`config.mk`:
```
export PLATFORM = asap7
export DESIGN_NAME = int_square
export DESIGN_NICKNAME = d
export VERILOG_FILES = /design/src/rtl/int_square.sv
export SDC_FILE = /design/constraint.sdc
export NUM_CORES = 1
export LEC_CHECK = 0
export BUFFER_PORTS_ARGS = -buffer_cell BUFx4_ASAP7_75t_R
export CORE_ASPECT_RATIO = 1.25
export CORE_MARGIN = 2.5
export CORE_UTILIZATION = 28
export CORNER = WC
export DETAILED_ROUTE_END_ITERATION = 7
export GPL_ROUTABILITY_DRIVEN = 0
export PLACE_DENSITY = 0.46
export SYNTH_ARGS = -nofsm -noshare
export SYNTH_HDL_FRONTEND = slang
export SYNTH_SLANG_ARGS = --single-unit
```
`constraint.sdc`:
```
# times in ps, capacitances in fF
create_clock -name clk -period 1160 [get_ports clk]
set_input_delay 116 -clock clk [delete_from_list [all_inputs] [get_ports clk]]
set_output_delay 116 -clock clk [all_outputs]
set_load 5 [all_outputs]
```
`src/rtl/int_square.sv`:
```
// int_square: sequential shift-and-add squarer.
// A W-bit operand is captured on a go strobe in IDLE. W CALC iterations
// accumulate the partial products. The 2W-bit square is presented with a
// one-cycle done pulse. Latency is fixed at W+1 clocks from the go edge.
module int_square #(
    parameter int W = 10
) (
    input  logic           clk,
    input  logic           clr,
    input  logic           go,
    input  logic [W-1:0]   x,
    output logic           busy,
    output logic           done,
    output logic [2*W-1:0] sq
);

    localparam int CW = $clog2(W + 1);
    localparam logic [CW-1:0] LAST_ITER = CW'(W - 1);

    typedef enum logic [1:0] {
        S_IDLE = 2'd0,
        S_CALC = 2'd1,
        S_DONE = 2'd2
    } state_t;

    state_t         state_reg;
    state_t         state_next;

    logic [2*W-1:0] a_reg;
    logic [W-1:0]   b_reg;
    logic [2*W-1:0] acc_reg;
    logic [CW-1:0]  cnt_reg;
    logic [2*W-1:0] sq_reg;
    logic           done_reg;

    logic           last_iter;

    assign last_iter = (cnt_reg == LAST_ITER);

    // State register; an asynchronous clear aborts any operation in flight.
    always_ff @(posedge clk or negedge clr) begin
        if (!clr) begin
            state_reg <= S_IDLE;
        end else begin
            state_reg <= state_next;
        end
    end

    // Next-state logic: a fixed W iterations, with no early exit on b == 0.
    always_comb begin
        state_next = state_reg;
        case (state_reg)
            S_IDLE:  if (go) state_next = S_CALC;
            S_CALC:  if (last_iter) state_next = S_DONE;
            S_DONE:  state_next = S_IDLE;
            default: state_next = S_IDLE;
        endcase
    end

    // Datapath: load operands, then shift-and-add once per CALC cycle.
    // The result register and the done pulse are updated in DONE.
    always_ff @(posedge clk or negedge clr) begin
        if (!clr) begin
            a_reg    <= '0;
            b_reg    <= '0;
            acc_reg  <= '0;
            cnt_reg  <= '0;
            sq_reg   <= '0;
            done_reg <= 1'b0;
        end else begin
            done_reg <= 1'b0;
            case (state_reg)
                S_IDLE: begin
                    if (go) begin
                        a_reg   <= {{W{1'b0}}, x};
                        b_reg   <= x;
                        acc_reg <= '0;
                        cnt_reg <= '0;
                    end
                end
                S_CALC: begin
                    // The sum of 2W bits cannot overflow: (2^W-1)^2 < 2^(2W).
                    if (b_reg[0]) begin
                        acc_reg <= acc_reg + a_reg;
                    end
                    a_reg   <= a_reg << 1;
                    b_reg   <= b_reg >> 1;
                    cnt_reg <= cnt_reg + 1'b1;
                end
                S_DONE: begin
                    sq_reg   <= acc_reg;
                    done_reg <= 1'b1;
                end
                default: ;
            endcase
        end
    end

    // Outputs: busy also covers the cycle in which done is high.
    always_comb begin
        busy = (state_reg != S_IDLE) || done_reg;
        done = done_reg;
        sq   = sq_reg;
    end

endmodule

```
==> impl_metrics.py, run 1 <==
metrics = {
    "setup_path": {
        "crit_buf_inv": 4,
        "crit_path_cell_trace": "BUFx2 > INVx1 > BUFx2 > AND3x1 > BUFx2 > AND3x1 > AND3x1 > AOI221x1 > OAI21x1",
        "cp-start-kind": "flip-flop",
        "slowest_delay_ps": 113,
        "crit_fanout": 26,
        "crit_start": "state_reg[0]",
        "reg2reg_from": "state_reg[0]",
        "required_ps": 1228,
        "crit_type": "reg -> reg",
        "crit_path_end_kind": "flip-flop",
        "crit_family": "buffers and inverters",
        "arrival_ps": 733,
        "slowest_stage": "INVx1",
    },
    "power": {
        "switching_share_pct": 43.9,
        "ir_drop_mv": 0.903,
        "comb_power_share_pct": 56.1,
        "intPower_mw": 0.208,
        "p_clk_share_pct": 10.7,
        "switchingPower_mw": 0.163,
        "powerDensity_mw_per_mm2": 4380,
        "power.leakage_nw": 856,
        "seq_power_share_pct": 33.2,
    },
    "timing": {
        "worst_pin_slew_ps": 232,
        "rsz0062_at_grt": "no",
        "tns_ps": 0,
        "fmax_ghz": 1.51,
        "hold_violations": 0,
        "min_period_over_period_pct": 57.3,
        "setup-violations-final": 0,
        "finClkSkew_ps": 6.29,
        "maxSlewHeadroom_pct": 27.5,
        "drv_slew": 0,
        "min_period_ps": 664,
    },
    "synth": {
        "synth-xor-area-share_pct": 7.68,
        "synth_area_per_cell_um2": 0.142,
        "synth_common_cells": "DFFASRHQNx1 (77), OA21x2 (57), INVx1 (54), BUFx2 (42), NAND2x1 (37)",
        "synth_area_um2": 75.2,
        "synth.most_common_cell": "DFFASRHQNx1",
        "synth_comb_area_leader": "compound AO/OA/AOI/OAI gates",
        "ys_types": 36,
        "yosysTopAreaCell": "DFFASRHQNx1",
        "synthTopCellsByArea": "DFFASRHQNx1 (39%), OA21x2 (7.7%), OAI22x1 (5.0%)",
        "ys_seq_area_share_pct": 38.8,
        "ys_ff_latch": 77,
        "synth_compound_area_share_pct": 26.6,
        "synth_top_cell_area_share_pct": 38.8,
        "netlist_instances": 530,
        "yosys_warnings": 1,
        "async_flop_share_pct": 100,
        "yosys.area_share.simple_pct": 16.7,
        "synth_adder_area_share_pct": 2.72,
        "ys.flop_type": "DFFASRHQNx1",
    },
    "detailed_routing": {
        "num_vias": 5121,
        "drt_iter0_markers": 148,
        "route.m4.wl_um": 97,
        "drt_wl_total_um": 1740,
        "wl_m3_um": 973,
        "wl_per_cell_um": 2.30,
        "first_pass_iters": 3,
        "viasPerCell": 6.79,
        "drt-m2-wl_um": 633,
        "ant_nets": 0,
        "routed.top_layer": "M5",
        "drc": 0,
    },
    "floorplan": {
        "die_h_um": 23.3,
        "die_x_um": 19.7,
        "coreArea_um2": 264,
        "ios": 35,
        "fp-row-count": 67,
        "start_util_pct": 28.5,
        "dieArea_um2": 458,
    },
    "flow_run": {
        "maxCapViolCount": 0,
    },
    "min_path": {
        "hold_class": "in -> async",
    },
    "clock_network": {
        "clk_latency_ps": 97,
        "htreeDepth": 3,
        "root_buffer": "BUFx4",
        "cts_resized": 0,
        "cts_tree": "done",
        "clockBufferDepth": 2,
        "post-cts-setup-buffers": 0,
        "clkSinkCount": 77,
        "cts_hold_buffers": 0,
        "cts_buffers": 9,
        "clk_pin_slew_ps": 41,
    },
    "status": {
        "outcome": "completed",
    },
    "grt": {
        "grt_pass1_vias": 4870,
        "grt_usage_pct": 4.65,
        "grt_max_degree": 54,
        "grt_pass1_wl_um": 2700,
        "overflow": 0,
    },
    "placement": {
        "dpl-instance-area_um2": 83.2,
        "hpwl_um": 1340,
        "io_buffer_count": 34,
    },
    "final_layout": {
        "nets": 629,
        "drive_gt1_share_pct": 36.0,
        "syn_to_final_growth_pct": 12.9,
        "design_area_um2": 84.9,
        "diodes": 0,
    },
}
metal layers:
metal / vias to the layer above / GRT usage [%]
M1: 1916 / -
M2: 3000 / 9.14
M3: 171 / 10.6
M4: 34 / 1.54
M5: 0 / 1.03
M6: 0 / 0
M7: - / 0
metrics by stage:
step | std cells | hold slack (ps) | util, % | total power [mW] | setup slack (ps)
floorplan | 606 | 78.5 | - | 0.304 | 641
global placement | 738 | 81.7 | 31.5 | 0.334 | 514
detailed placement | 738 | 82.6 | 31.5 | 0.335 | 510
CTS | 754 | 52.9 | 32.2 | 0.375 | 506
global route | 754 | 51.9 | 32.2 | 0.388 | 473
finish | 754 | 49.2 | 32.2 | 0.372 | 496
path summary, 6_finish.rpt:
path,to,slack (ps),cells past startpoint
worst min register to register,b_reg[2],82,1
max in group asynchronous,b_reg[8],910,2
worst max-delay path,acc_reg[15],496,9
worst max register to register,acc_reg[15],496,9
min in group clk,b_reg[9],65,2
worst min-delay path,sq[17],49,1
cell type report:
class	instances	area, µm²
inverter	54	2.36
fill	1279	179
tie	77	3.37
timing repair buffer	41	3.99
clock buffer	10	1.09
clock inverter	6	0.569
sequential	77	29.2
multi-input combinational	355	40.4
tap	134	3.91
placed cells by master (no fill, tap or decap), types with 2 or more instances in the layout:
| cell | count |
|---|---|
| AND2x2 | 20 |
| AND3x1 | 19 |
| AND4x1 | 5 |
| AO211x2 | 3 |
| AO21x1 | 21 |
| AO221x1 | 5 |
| AO22x1 | 2 |
| AO32x1 | 6 |
| AOI21x1 | 4 |
| AOI221x1 | 3 |
| BUFx2 | 6 |
| BUFx4 | 43 |
| DFFASRHQNx1 | 77 |
| INVx1 | 54 |
| INVx3 | 2 |
| INVx6 | 2 |
| MAJx2 | 14 |
| NAND2x1 | 37 |
| NOR2x1 | 13 |
| OA211x2 | 11 |
| OA21x2 | 57 |
| OA22x2 | 2 |
| OA31x2 | 4 |
| OAI21x1 | 19 |
| OAI22x1 | 26 |
| OR2x2 | 16 |
| OR3x1 | 17 |
| OR4x1 | 7 |
| OR5x1 | 2 |
| TIEHIx1 | 77 |
| XNOR2x2 | 23 |
| XOR2x2 | 13 |
power groups by stage:
stage          combinational, mW  sequential (mW)  clock, mW
5_1_grt                    0.219            0.126     0.0429
3_3_place_gp               0.208            0.126          0
4_1_cts                    0.210            0.124     0.0408
6_report                   0.209            0.123     0.0398
3_5_place_dp               0.209            0.126          0
2_1_floorplan              0.198            0.106          0
kinds of logic after synthesis:
logic type | Yosys count
simple gates | 139
flops | 77
other cells | 1
buf+inv | 97
compound gates | 165
xor+xnor | 36
fa+ha+maj | 15
No activity file was read; power rests on OpenSTA's default activity.
==> inputs of run 2 (changes only) <==
--- a/config.mk
+++ b/config.mk
@@ -5,6 +5,7 @@
 export SDC_FILE = /design/constraint.sdc
 export NUM_CORES = 1
 export LEC_CHECK = 0
+export ABC_AREA = 1
 export BUFFER_PORTS_ARGS = -buffer_cell BUFx4_ASAP7_75t_R
 export CORE_ASPECT_RATIO = 1.25
 export CORE_MARGIN = 2.5
@@ -12,7 +13,7 @@
 export CORNER = WC
 export DETAILED_ROUTE_END_ITERATION = 7
 export GPL_ROUTABILITY_DRIVEN = 0
-export PLACE_DENSITY = 0.46
+export PLACE_DENSITY = 0.48
 export SYNTH_ARGS = -nofsm -noshare
 export SYNTH_HDL_FRONTEND = slang
 export SYNTH_SLANG_ARGS = --single-unit
==> constraint.sdc (replaced) <==
# times in ps, capacitances in fF
create_clock -name clk -period 570 [get_ports clk]
set_input_delay 57 -clock clk [delete_from_list [all_inputs] [get_ports clk]]
set_output_delay 57 -clock clk [all_outputs]
set_load 5 [all_outputs]
==> run 2 against run 1 <==
  * Non-clock buffer count is 6 higher
  * Worst hold slack worse by 46 ps
  * Clock power is 120% higher
  * Register-to-register slack worse by 410 ps
  * Worst setup slack worse by 410 ps
  * First-iteration DRC count is 41% lower
  * Count of clock-buffer cells in the layout is 4 higher
  * Utilization is 1.1 points higher
  * Wire length is 15% lower
  * Sequential cell count stayed put
  * Area after synthesis is 6.3% lower
  * Highest routed layer unchanged
==> impl_metrics.py, run 2 <==
metrics = {
    "grt": {
        "grt_pass1_vias": 4362,
        "grt_max_degree": 63,
        "grt_pass1_wl_um": 2320,
        "grt_usage_pct": 4.22,
        "overflow": 0,
    },
    "clock_network": {
        "post-cts-setup-buffers": 0,
        "cts_hold_buffers": 1,
        "htreeDepth": 3,
        "clockBufferDepth": 2,
        "cts_tree": "done",
        "clk_pin_slew_ps": 37,
        "clk_latency_ps": 95,
        "cts_resized": 0,
        "cts_buffers": 9,
        "root_buffer": "BUFx4",
        "clkSinkCount": 77,
    },
    "power": {
        "power.leakage_nw": 785,
        "intPower_mw": 0.448,
        "switching_share_pct": 45.8,
        "seq_power_share_pct": 29.5,
        "ir_drop_mv": 1.76,
        "powerDensity_mw_per_mm2": 10200,
        "comb_power_share_pct": 59.8,
        "p_clk_share_pct": 10.7,
        "switchingPower_mw": 0.379,
    },
    "detailed_routing": {
        "drc": 0,
        "ant_nets": 0,
        "viasPerCell": 6.00,
        "num_vias": 4559,
        "wl_m3_um": 761,
        "route.m4.wl_um": 74,
        "first_pass_iters": 3,
        "drt_wl_total_um": 1480,
        "wl_per_cell_um": 1.94,
        "drt-m2-wl_um": 608,
        "drt_iter0_markers": 88,
    },
    "final_layout": {
        "nets": 641,
        "final_cells": 760,
        "syn_to_final_growth_pct": 15.4,
        "fill_cells": 1232,
        "drive_gt1_share_pct": 20.6,
        "layout_commonest_cell": "INVx1",
        "diodes": 0,
        "final_cell_mix": "INVx1 (97), DFFASRHQNx1 (77), TIEHIx1 (77), NOR2x1 (51), BUFx4 (43)",
    },
    "timing": {
        "rsz0062_at_grt": "no",
        "min_period_over_period_pct": 84.3,
        "maxSlewHeadroom_pct": 27.2,
        "setup-violations-final": 0,
        "hold_violations": 0,
        "fmax_ghz": 2.08,
        "drv_slew": 0,
        "min_period_ps": 480,
        "worst_pin_slew_ps": 233,
        "finClkSkew_ps": 6.79,
        "tns_ps": 0,
    },
    "floorplan": {
        "die_x_um": 19.2,
        "die_h_um": 22.7,
        "fp-row-count": 64,
        "start_util_pct": 28.8,
        "coreArea_um2": 244,
        "dieArea_um2": 436,
        "ios": 35,
    },
    "setup_path": {
        "required_ps": 513,
        "crit_start": "state_reg[1]",
        "reg2reg_to": "acc_reg[4]",
        "cp-start-kind": "flip-flop",
        "crit_fanout": 13,
        "cp-endpoint": "busy",
        "arrival_ps": 423,
        "reg2reg_slack_ps": 90,
        "crit_path_end_kind": "output pin",
        "reg2reg_from": "state_reg[0]",
        "rr_worst_depth": 5,
        "crit_type": "reg -> out",
    },
    "placement": {
        "io_buffer_count": 34,
        "place_inst": 742,
        "hpwl_um": 1140,
    },
    "min_path": {
        "hold_class": "in -> async",
    },
    "synth": {
        "ys_types": 32,
        "synth_top_cell_area_share_pct": 41.4,
        "synth.most_common_cell": "INVx1",
        "async_flop_share_pct": 100,
        "ys_seq_area_share_pct": 41.4,
        "netlist_instances": 525,
        "yosys_warnings": 1,
        "synth_area_per_cell_um2": 0.134,
        "synthTopCellsByArea": "DFFASRHQNx1 (41%), NOR2x1 (6.3%), INVx1 (6.0%)",
        "ys_ff_latch": 77,
        "synth_common_cells": "INVx1 (97), DFFASRHQNx1 (77), NOR2x1 (51), AO21x1 (38), OAI21x1 (36)",
        "ys.flop_type": "DFFASRHQNx1",
        "yosysTopAreaCell": "DFFASRHQNx1",
        "synth_area_um2": 70.5,
    },
    "status": {
        "outcome": "completed",
    },
    "flow_run": {
        "maxCapViolCount": 0,
    },
}
==> run 2: worst max-delay path, cell delays in order, from the launching register on <==
cell	delay, ps
DFFASRHQNx1	125
INVx1	36
BUFx2	61
OR3x1	55
BUFx4	50
==> run 2: cell families after synthesis <==
logic type / after synthesis / synth area share, %
flip-flops: 77 / 41.4
buffers and inverters: 131 / 9.75
AO/OA/AOI/OAI: 149 / 24.1
other: 1 / 0.0621
XOR/XNOR: 29 / 6.64
adder cells (fa/ha/maj): 7 / 1.41
AND/OR/NAND/NOR: 131 / 16.7
==> run 2: metrics by stage <==
stage / cell area, µm² / setup WS [ps] / power (mW) / utilization [%] / hold WS [ps]
2_1_floorplan: 73.8 / 128 / 0.686 / - / 28.8
3_3_place_gp: 79.3 / 94.4 / 0.744 / 32.4 / 85.3
3_5_place_dp: 79.3 / 92.1 / 0.746 / 32.4 / 85.7
4_1_cts: 81.3 / 86.8 / 0.836 / 33.2 / 2.59
5_1_grt: 81.3 / 67.2 / 0.870 / 33.3 / 1.39
6_report: 81.3 / 89.7 / 0.828 / 33.3 / 3.39
==> run 2: final cells by class <==
class	instances	area (µm²)	share of cell area (%)
Timing Repair Buffer	47	4.45	5.47
Inverter	99	4.36	5.36
Tie cell	77	3.37	4.14
Clock inverter	2	0.160	0.197
Clock buffer	14	1.72	2.12
Multi-Input combinational cell	316	34.4	42.2
Tap cell	128	3.73	4.59
Sequential cell	77	29.2	35.9
==> run 2: per-layer routing <==
metal	track usage (%)	up-vias	part of all wire [%]
M3	8.84	118	52
M7	0	-	0
M4	1.39	26	5.0
M5	1.14	0	2.2
M1	-	1809	-
M6	0	0	0
M2	9.05	2606	41
==> run 2: worst min path at each step <==
stage / startpoint / to / depth (start not counted)
floorplan: clr / a_reg[0] / 0
global placement: b_reg[0] / b_reg[0] / 1
detailed placement: b_reg[2] / b_reg[2] / 1
CTS: x[0] / a_reg[0] / 2
global route: clr / sq[14] / 1
finish: clr / sq[14] / 1
==> run 2: power groups by stage <==
stage / registers [mW] / clock network, mW / logic, mW
2_1_floorplan: 0.235 / 0 / 0.451
3_3_place_gp: 0.248 / 0 / 0.495
3_5_place_dp: 0.248 / 0 / 0.497
4_1_cts: 0.245 / 0.0914 / 0.499
5_1_grt: 0.250 / 0.0954 / 0.525
6_report: 0.244 / 0.0885 / 0.495
==> inputs of run 3 (changes only) <==
==> constraint.sdc (replaced) <==
# times in ps, capacitances in fF
create_clock -name clk -period 430 [get_ports clk]
set_input_delay 43 -clock clk [delete_from_list [all_inputs] [get_ports clk]]
set_output_delay 43 -clock clk [all_outputs]
set_load 5 [all_outputs]
==> run 3 against run 2 <==
  * Power up 39%
  * Non-clock buffer count up 55
  * Utilization up 1.8 points
  * Clock skew down 0.33 ps
  * Sequential cell count unchanged
  * Wire length up 2.7%
  * Sequential power up 25%
==> impl_metrics.py, run 3 (synthesized netlist as in run 2, its figures left out) <==
metrics = {
    "clock_network": {
        "clk_latency_ps": 95,
        "cts_buffers": 9,
        "root_buffer": "BUFx4",
        "clockBufferDepth": 2,
        "clk_pin_slew_ps": 37,
        "cts_tree": "done",
        "htreeDepth": 3,
        "clkSinkCount": 77,
    },
    "floorplan": {
        "start_util_pct": 28.8,
        "coreArea_um2": 244,
        "dieArea_um2": 436,
        "ios": 35,
        "fp-row-count": 64,
        "die_h_um": 22.7,
        "die_x_um": 19.2,
    },
    "final_layout": {
        "ff_latch_area_um2": 29.2,
        "drive_gt1_share_pct": 27.5,
        "diodes": 0,
        "design_area_um2": 85.7,
        "layout_commonest_cell": "INVx1",
        "final_cell_mix": "INVx1 (94), DFFASRHQNx1 (77), TIEHIx1 (77), BUFx2 (57), NOR2x1 (50)",
        "fill_cells": 1223,
        "nets": 696,
        "syn_to_final_growth_pct": 21.7,
        "multi_input_comb_area_um2": 34.4,
    },
    "detailed_routing": {
        "drt-m2-wl_um": 629,
        "wl_m3_um": 765,
        "drt_iter0_markers": 98,
        "drc": 0,
        "route.m4.wl_um": 88,
        "ant_nets": 0,
        "drt_wl_total_um": 1520,
        "wl_per_cell_um": 1.86,
        "num_vias": 4833,
        "first_pass_iters": 3,
        "viasPerCell": 5.93,
    },
    "setup_path": {
        "reg2reg_slack_ps": 1,
        "crit_path_end_kind": "flip-flop",
        "arrival_ps": 495,
        "crit_fanout": 3,
        "cp-start-kind": "flip-flop",
        "slowest_stage": "DFFASRHQNx1",
        "crit_family": "compound AO/OA/AOI/OAI gates",
        "rr_worst_depth": 9,
        "slowest_delay_ps": 122,
        "crit_type": "reg -> reg",
        "required_ps": 496,
        "crit_buf_inv": 1,
        "reg2reg_to": "acc_reg[14]",
        "reg2reg_from": "acc_reg[4]",
        "cpMostUsedCell": "OAI21x1",
        "crit_path_cell_trace": "NAND2x1 > NAND2x1 > BUFx3 > OAI21x1 > OAI21x1 > OAI21x1 > AOI21x1 > AND2x2 > OAI21x1",
    },
    "timing": {
        "worst_pin_slew_ps": 121,
        "min_period_ps": 429,
        "finClkSkew_ps": 6.47,
        "maxSlewHeadroom_pct": 62.0,
        "hold_ws_ps": 5.34,
        "hold_violations": 0,
        "rsz0062_at_grt": "yes",
        "setup-violations-final": 0,
        "tns_ps": 0,
        "fmax_ghz": 2.33,
        "min_period_over_period_pct": 99.8,
        "drv_slew": 0,
    },
    "grt": {
        "grt_max_degree": 27,
        "grt_usage_pct": 4.37,
        "overflow": 0,
        "grt_pass1_vias": 4557,
        "grt_pass1_wl_um": 2410,
    },
    "power": {
        "intPower_mw": 0.634,
        "power_mw": 1.15,
        "switchingPower_mw": 0.516,
        "ir_drop_mv": 2.97,
        "powerDensity_mw_per_mm2": 13400,
        "power.leakage_nw": 865,
        "comb_power_share_pct": 63.5,
        "switching_share_pct": 44.8,
        "seq_power_share_pct": 26.6,
        "p_clk_share_pct": 9.9,
    },
    "placement": {
        "io_buffer_count": 34,
        "dpl-instance-area_um2": 82.3,
        "hpwl_um": 1180,
    },
    "min_path": {
        "hold_class": "in -> async",
    },
    "status": {
        "outcome": "completed",
    },
    "flow_run": {
        "maxCapViolCount": 0,
    },
}
[run 3: cell count changes in the layout (fill, tap and decap cells not counted)]
cell,delta
BUFx10,+1
BUFx2,+45
BUFx3,+7
BUFx5,+1
BUFx6f,+3
BUFx8,-2
INVx1,-3
INVx2,+3
NOR2x1,-1
NOR2x2,+1
[run 3: how the worst max path moves through the flow]
stage / from / end / cells after the start
finish: acc_reg[4] / acc_reg[14] / 9
global route: a_reg[4] / acc_reg[14] / 9
CTS: acc_reg[4] / acc_reg[14] / 9
detailed placement: acc_reg[4] / acc_reg[15] / 10
global placement: acc_reg[4] / acc_reg[15] / 10
floorplan: acc_reg[0] / acc_reg[10] / 8
[run 3: routing by layer]
| layer | track usage, % | part of all wire (%) |
|---|---|---|
| M5 | 1.28 | 2.2 |
| M6 | 0 | 0 |
| M2 | 9.78 | 41 |
| M4 | 1.33 | 5.8 |
| M3 | 8.80 | 50 |
| M7 | 0 | 0 |
[run 3: final cells by class]
type | instances | share of cell area (%)
flip-flops and latches | 77 | 34.0
well taps | 128 | 4.35
repair buffers | 102 | 10.3
inverters | 99 | 5.14
tie cells | 77 | 3.93
clock inverters | 2 | 0.187
clock buffers | 14 | 1.92
multi-input cells | 316 | 40.1
[run 3: what timing repair did]
| item | 4_1_cts | 5_1_grt |
|---|---|---|
| pin swaps | 8 | 8 |
| setup endpoints to repair | 5 | 10 |
| resized for setup | 3 | 4 |
| cloned | 0 | 0 |
| hold buffers | 5 | 0 |
| endpoints found under the hold margin | 43 | 0 |
| setup buffers | 11 | 4 |
[run 3: power by group through the flow]
stage               sequential (mW)  combinational, mW  clock [mW]
floorplan                     0.311              0.598           0
global placement              0.312              0.710           0
detailed placement            0.313              0.711           0
CTS                           0.308              0.731       0.117
global route                  0.312              0.776       0.122
finish                        0.306              0.731       0.114
[run 3: per-stage QoR]
stage | setup WS, ps | utilization [%] | instances
after detailed placement | -8.25 | 33.7 | 779
after global placement | -8.20 | 33.7 | 779
final | 0.960 | 35.1 | 815
after global routing | -16.4 | 35.1 | 815
after floorplan | -8.74 | - | 601
after CTS | -3.63 | 34.9 | 811
[run 3: worst min-delay path, delay by kind of cell]
family	cells	cell delay [ps]
buffers and inverters	3	102
